==> src/rtl/axi4l_lsu_master.sv <==
// AXI4-Lite initiator for the core's single-outstanding load/store port.
// One read or write is in flight at a time; completion is a done pulse with error flag.
module axi4l_lsu_master #(
    parameter int ADDR_W  = 32,
    parameter int DATA_W  = 32,
    parameter int TIMEOUT = 255
) (
    input  logic                clk,
    input  logic                rst_n,
    input  logic                req_i,
    input  logic                we_i,
    input  logic [ADDR_W-1:0]   addr_i,
    input  logic [DATA_W-1:0]   wdata_i,
    input  logic [DATA_W/8-1:0] wstrb_i,
    output logic                busy_o,
    output logic                done_o,
    output logic                err_o,
    output logic [DATA_W-1:0]   rdata_o,
    output logic [ADDR_W-1:0]   m_axi_awaddr,
    output logic [2:0]          m_axi_awprot,
    output logic                m_axi_awvalid,
    input  logic                m_axi_awready,
    output logic [DATA_W-1:0]   m_axi_wdata,
    output logic [DATA_W/8-1:0] m_axi_wstrb,
    output logic                m_axi_wvalid,
    input  logic                m_axi_wready,
    input  logic [1:0]          m_axi_bresp,
    input  logic                m_axi_bvalid,
    output logic                m_axi_bready,
    output logic [ADDR_W-1:0]   m_axi_araddr,
    output logic [2:0]          m_axi_arprot,
    output logic                m_axi_arvalid,
    input  logic                m_axi_arready,
    input  logic [DATA_W-1:0]   m_axi_rdata,
    input  logic [1:0]          m_axi_rresp,
    input  logic                m_axi_rvalid,
    output logic                m_axi_rready
);
    localparam int CNT_W = (TIMEOUT > 1) ? $clog2(TIMEOUT) : 1;
    localparam logic [CNT_W-1:0] CNT_LAST = (TIMEOUT > 0) ? CNT_W'(TIMEOUT - 1) : '0;

    typedef enum logic [2:0] {IDLE, WREQ, WRESP, RREQ, RRESP} state_t;

    state_t           state;
    logic [CNT_W-1:0] cnt;
    logic             timeout_hit;
    logic             aw_ok, w_ok;

    assign m_axi_awprot = 3'b000;
    assign m_axi_arprot = 3'b000;

    // A channel is finished once its valid has dropped or its handshake is happening now.
    assign aw_ok       = !m_axi_awvalid || m_axi_awready;
    assign w_ok        = !m_axi_wvalid  || m_axi_wready;
    assign timeout_hit = (TIMEOUT > 0) && busy_o && (cnt == CNT_LAST);

    always_ff @(posedge clk or negedge rst_n) begin
        if (!rst_n) begin
            state         <= IDLE;
            cnt           <= '0;
            busy_o        <= 1'b0;
            done_o        <= 1'b0;
            err_o         <= 1'b0;
            rdata_o       <= '0;
            m_axi_awaddr  <= '0;
            m_axi_awvalid <= 1'b0;
            m_axi_wdata   <= '0;
            m_axi_wstrb   <= '0;
            m_axi_wvalid  <= 1'b0;
            m_axi_bready  <= 1'b0;
            m_axi_araddr  <= '0;
            m_axi_arvalid <= 1'b0;
            m_axi_rready  <= 1'b0;
        end else begin
            done_o <= 1'b0;
            err_o  <= 1'b0;
            cnt    <= cnt + 1'b1;
            case (state)
                IDLE: begin
                    if (req_i) begin
                        cnt    <= '0;
                        busy_o <= 1'b1;
                        if (we_i) begin
                            m_axi_awaddr  <= addr_i;
                            m_axi_wdata   <= wdata_i;
                            m_axi_wstrb   <= wstrb_i;
                            m_axi_awvalid <= 1'b1;
                            m_axi_wvalid  <= 1'b1;
                            state         <= WREQ;
                        end else begin
                            m_axi_araddr  <= addr_i;
                            m_axi_arvalid <= 1'b1;
                            state         <= RREQ;
                        end
                    end
                end
                WREQ: begin
                    if (m_axi_awready) m_axi_awvalid <= 1'b0;
                    if (m_axi_wready)  m_axi_wvalid  <= 1'b0;
                    if (aw_ok && w_ok) begin
                        m_axi_bready <= 1'b1;
                        state        <= WRESP;
                    end
                end
                WRESP: begin
                    if (m_axi_bvalid) begin
                        m_axi_bready <= 1'b0;
                        busy_o       <= 1'b0;
                        done_o       <= 1'b1;
                        err_o        <= |m_axi_bresp;
                        state        <= IDLE;
                    end
                end
                RREQ: begin
                    if (m_axi_arready) begin
                        m_axi_arvalid <= 1'b0;
                        m_axi_rready  <= 1'b1;
                        state         <= RRESP;
                    end
                end
                RRESP: begin
                    if (m_axi_rvalid) begin
                        m_axi_rready <= 1'b0;
                        rdata_o      <= m_axi_rdata;
                        busy_o       <= 1'b0;
                        done_o       <= 1'b1;
                        err_o        <= |m_axi_rresp;
                        state        <= IDLE;
                    end
                end
                default: state <= IDLE;
            endcase
            // Abort wins over everything else; read data is left as it was.
            if (timeout_hit) begin
                m_axi_awvalid <= 1'b0;
                m_axi_wvalid  <= 1'b0;
                m_axi_bready  <= 1'b0;
                m_axi_arvalid <= 1'b0;
                m_axi_rready  <= 1'b0;
                busy_o        <= 1'b0;
                done_o        <= 1'b1;
                err_o         <= 1'b1;
                state         <= IDLE;
            end
        end
    end
endmodule
==> config.mk <==
export PLATFORM = ihp-sg13g2
export DESIGN_NAME = axi4l_lsu_master
export DESIGN_NICKNAME = d
export VERILOG_FILES = /design/src/rtl/axi4l_lsu_master.sv
export SDC_FILE = /design/constraint.sdc
export NUM_CORES = 1
export LEC_CHECK = 0
export ABC_AREA = 1
export BUFFER_PORTS_ARGS = -buffer_cell sg13g2_buf_4
export CAP_MARGIN = 30
export CORE_UTILIZATION = 35
export DETAILED_ROUTE_END_ITERATION = 16
export HOLD_SLACK_MARGIN = 0.15
export SLEW_MARGIN = 10
export SYNTH_ARGS = -nofsm -noshare
export SYNTH_HDL_FRONTEND = slang
export SYNTH_SLANG_ARGS = --single-unit
==> constraint.sdc <==
create_clock -name clk -period 3.2 [get_ports clk]
set_clock_uncertainty 0.15 [all_clocks]
set_input_delay 0 -clock clk [delete_from_list [all_inputs] [get_ports clk]]
set_output_delay 0 -clock clk [all_outputs]
set_load 0.01 [all_outputs]
======== Word level (Yosys, flattened, before mapping) ========
Cells that the tools add are included.
cells by class
  equal/unequal tests ..................... 14
  bitwise operators ....................... 1
  reductions and logical operators ........ 24
  multiplexer cells ....................... 42
  add/sub/neg operators ................... 1
operators by type and width
  kind                                           count
  inequality test 3 bit, second input constant   9
  2-to-1 mux 1 bit                               24
  2-to-1 mux 3 bit                               6
  2-to-1 mux 8 bit                               2
  AND reduction 4 bit                            4
  case mux 3 bit (5 select lines)                1
  case mux 1 bit (2 select lines)                7
  AND reduction 3 bit                            4
  nonzero test 3 bit                             4
  adder 8 x 1 -> 8 bit, second input constant    1
  == test 8 bit, second input constant           1
  == test 3 x 2 -> 1 bit, second input constant  2
  AND reduction 5 bit                            1
  nonzero test 4 bit                             1
  OR reduction 2 bit                             2
  == test 3 x 1 -> 1 bit, second input constant  1
  == test 3 bit, second input constant           1
  zero test 3 bit                                1
  case mux 1 bit (3 select lines)                1
  logical AND 1 bit                              2
  zero test 1 bit                                2
  logical OR 1 bit                               2
  2-to-1 mux 2 bit                               1
  AND reduction 2 bit                            1
  NOT 1 bit                                      1
word-level totals
  bits in registers ....................... 151
  output and inout bits ................... 146
  logic and storage cells ................. 97

======== Depth between registers and ports, before layout ========
  word-level depth ........................ 6
  gate-level depth with buffers ........... 10

======== Worst setup path after synthesis ========
Ideal clock, no wire load.
  kind .................................... flip-flop to flip-flop
  from .................................... reg state[0]
  to ...................................... reg m_axi_wdata[0]
  cell stages (with the launch flop) ...... 10
  slack ................................... 1.995 ns
  buffers on the path ..................... 2
  setup time .............................. 0.118 ns
  required time ........................... 2.932 ns
  data arrival time ....................... 0.937 ns
  path through ............................ dfrbpq_1 > inv_4 > nand2_2 > nor2_2 > inv_2 > nor2_2 > nand2_2 > buf_8 > buf_16 > mux2_1
on the way
  word-level cells in the longest chain between the ends .. 2
RTL lines
  item                           RTL line  text
  from (decl)                    44        state_t state;
  from (signal assigned)         59        state <= IDLE;
  from (signal assigned)         89        state <= WREQ;
  from (signal assigned)         93        state <= RREQ;
  zero test 3 bit                78        case (state)
  AND reduction 3 bit (no line)  n/a
  to (signal assigned)           85        m_axi_wdata <= wdata_i;
  to (decl)                      23        output logic [DATA_W-1:0] m_axi_wdata,
Every way passes these cells.
A chain may end at the register's enable or synchronous reset.

======== Final worst setup path ========
  from .................................... reg state[0]
  to ...................................... reg m_axi_awaddr[29]
on the way
  word-level cells in the longest chain between the ends .. 2
RTL lines
  item                           RTL line  text
  zero test 3 bit                78
  AND reduction 3 bit (no line)  n/a
  to (signal assigned)           84        m_axi_awaddr <= addr_i;
  to (decl)                      19        output logic [ADDR_W-1:0] m_axi_awaddr,
Every way passes these cells.

==> results.ini <==
[floorplan]
fp.dieArea_um2 = 46000
coreArea_um2 = 31800
fp.dieH_um = 214
ios = 259
rows = 47
start_util_pct = 35.4
die_x_um = 214
num_tap_cells = 0

[clock_network]
path_clk_slew_ns = 0.03
clockBufferDepth = 3
cts_resized = 0
numCtsBuffers = 49
h-tree-depth = 5
postCtsSetupRepairBufs = 0
clkLatencyLatePin_ns = 0.37
hold_buffers = 176
cts_tree = done
cts_root_buf = buf_8
cts.sinks = 151

[sta]
rsz0062_at_grt = false
finalCritPeriodShare_pct = 73.0
fin_hold_ws_ns = 0.139
slew_headroom_pct = 88.5
tns_ns = 0
tightest_slew_ns = 0.289
hold_viol_final = 0
maxSlewViolCount = 0
max_clock_freq_ghz = 0.428
fin_crit_ns = 2.34
drv_fanout = 1
setup_violations = 0

[layout]
final_util_pct = 64.6
drive_above_1_share_pct = 27.4
fill_cells = 1400
design_area_um2 = 20500
nets = 1229
instances_no_fill = 1123
diodes = 0
syn_to_final_growth_pct = 82.3

[drt]
drc = 0
wl_per_cell_um = 28.5
drt_iter0_markers = 329
postRouteAntennaNets = 0
routed_wl_um = 32000
avgViaCountPerCell = 5.24
vias = 5884
drt-pass1-iter-count = 4

[global_routing]
globalRouteTotalUtil_pct = 8.53
grt_pass1_vias = 5987
grt_pass1_wl_um = 43800
gr-total-overflow = 0
antenna_found_initial = 0
grt_max_degree = 17

[power]
ir_drop_mv = 6.09
power.leakage_nw = 963
power_per_cell_area_nw_per_um2 = 429

[logic_synthesis]
synth-seq-cells = 151
syn_inst = 532
syn_area_um2 = 11300
synth_seq_area_share_pct = 65.7
ys_warn_count = 1
synthDistinctLibCells = 23
postSynthAreaPerCell_um2 = 21.2

[worst_setup_path]
critPathKind = reg -> reg
cp.required_ns = 3.30
crit_fanout = 8
cp_data_arrival_time_ns = 2.43
startpoint_type = flip-flop
end_kind = flip-flop

[placed_design]
globalplace.congestion = 0.589
dpl.hpwl_um = 20600
place_inst = 817
io_buffers = 252
postPlaceCellArea_um2 = 14900

[status]
violations = max-fanout violations
outcome = complete, but fails checks

[run]
drv_cap = 0

[worst_hold_path]
hp-class = reg -> reg

final timing paths:
| path | startpoint | to | slack [ns] | depth (start not counted) |
|---|---|---|---|---|
| max | state[0]$_DFFE_PN0P_ | m_axi_awaddr[29]$_DFFE_PN0P_ | 0.86 | 12 |
| min | m_axi_araddr[22]$_DFFE_PN0P_ | m_axi_araddr[22]$_DFFE_PN0P_ | 0.14 | 2 |
| max reg2reg | state[0]$_DFFE_PN0P_ | m_axi_awaddr[29]$_DFFE_PN0P_ | 0.86 | 12 |
| min reg2reg | m_axi_araddr[22]$_DFFE_PN0P_ | m_axi_araddr[22]$_DFFE_PN0P_ | 0.14 | 2 |
| max in group asynchronous | rst_n | m_axi_araddr[2]$_DFFE_PN0P_ | 2.03 | 5 |
| min in group asynchronous | rst_n | m_axi_wdata[9]$_DFFE_PN0P_ | 0.29 | 3 |
critical path, cell delays in order, from the launching register on:
cell and delay, ns:
dfrbpq_1 0.21, inv_4 0.04, nand2_2 0.06, nor2_2 0.11
inv_2 0.06, nor2_2 0.07, nand2_2 0.05, dlygate4sd3_1 0.44
buf_1 0.19, buf_1 0.19, buf_1 0.17, o21ai_1 0.10
dlygate4sd3_1 0.38
cells in the mapped netlist:
cell      count  area (µm²)
o21ai_1      69         626
buf_2         4        36.3
nand2_2       2        21.8
nor3_1        9        81.6
inv_4         2        21.8
buf_1        13        94.3
inv_1        49         267
tielo         1        7.26
nand2b_1      3        27.2
mux2_1       68        1230
inv_2         1        7.26
and3_1        1        12.7
nand3_1      12         109
nand2_1      99         719
dfrbpq_1    151        7400
buf_8         1        23.6
nor2b_1       4        36.3
buf_16        4         181
buf_4         7         102
nor2_2        2        21.8
xnor2_1       1        14.5
a21oi_1       6        54.4
nor2_1       23         167
sequential cells by signal, summed over array words and instances (netlist names), 3 cells and up:
signal        flops
m_axi_awaddr     32
m_axi_wstrb       4
m_axi_wdata      32
m_axi_araddr     32
cnt               8
rdata_o          32
state             3
cell type report:
type | count | area, µm² | share of cell area, %
Inverter | 52 | 296 | 1.44
Clock buffer | 49 | 1500 | 7.32
Sequential cell | 151 | 7400 | 36.0
Clock inverter | 9 | 49.0 | 0.239
Tie cell | 6 | 43.5 | 0.212
Multi-Input combinational cell | 299 | 3120 | 15.2
Timing Repair Buffer | 557 | 8120 | 39.5
layer usage:
layer / routed length [µm] / share of wire, % / global-route usage [%]
Metal3: 12600 / 39 / 12.9
Metal2: 18900 / 59 / 22.1
Metal4: 600 / 1.9 / 0
Metal5: 0 / 0 / 0
stage by stage:
step                power, mW  setup WS (ns)
global placement         6.21           1.49
CTS                      8.68          0.858
floorplan                4.93           2.00
global route             9.17          0.694
detailed placement       6.23           1.44
finish                   8.81          0.865
where the power goes:
group,total (mW),switching [mW],internal [mW]
combinational,2.57,0.994,1.58
sequential,4.09,0.347,3.74
clock,2.15,0.660,1.49
cells in the final DEF, fill, tap and decap left out:
cell type | netlist | final
dfrbpq_1 | 151 | 151
dlygate4sd3_1 | 0 | 248
nor3_1 | 9 | 9
mux2_1 | 68 | 68
buf_8 | 1 | 33
nand3_1 | 12 | 12
nand2_2 | 2 | 2
nand2b_1 | 3 | 3
nor2_1 | 23 | 23
o21ai_1 | 69 | 69
a21oi_1 | 6 | 6
buf_16 | 4 | 16
nor2_2 | 2 | 2
buf_1 | 13 | 57
tielo | 1 | 6
inv_1 | 49 | 58
buf_4 | 7 | 252
nor2b_1 | 4 | 4
nand2_1 | 99 | 99
xnor2_1 | 1 | 1
and3_1 | 1 | 1
inv_2 | 1 | 1
inv_4 | 2 | 2
kinds of logic (layout without fill, tap and decap cells):
family	count (synthesis)	count (layout)	synth area share, %
simple gates	155	155	10.6
other cells	1	6	0.0644
mux	68	68	11.0
flops	151	151	65.7
xor+xnor	1	1	0.129
buf+inv	81	667	6.51
compound gates	75	75	6.04
Power figures use the tool's default switching activity.
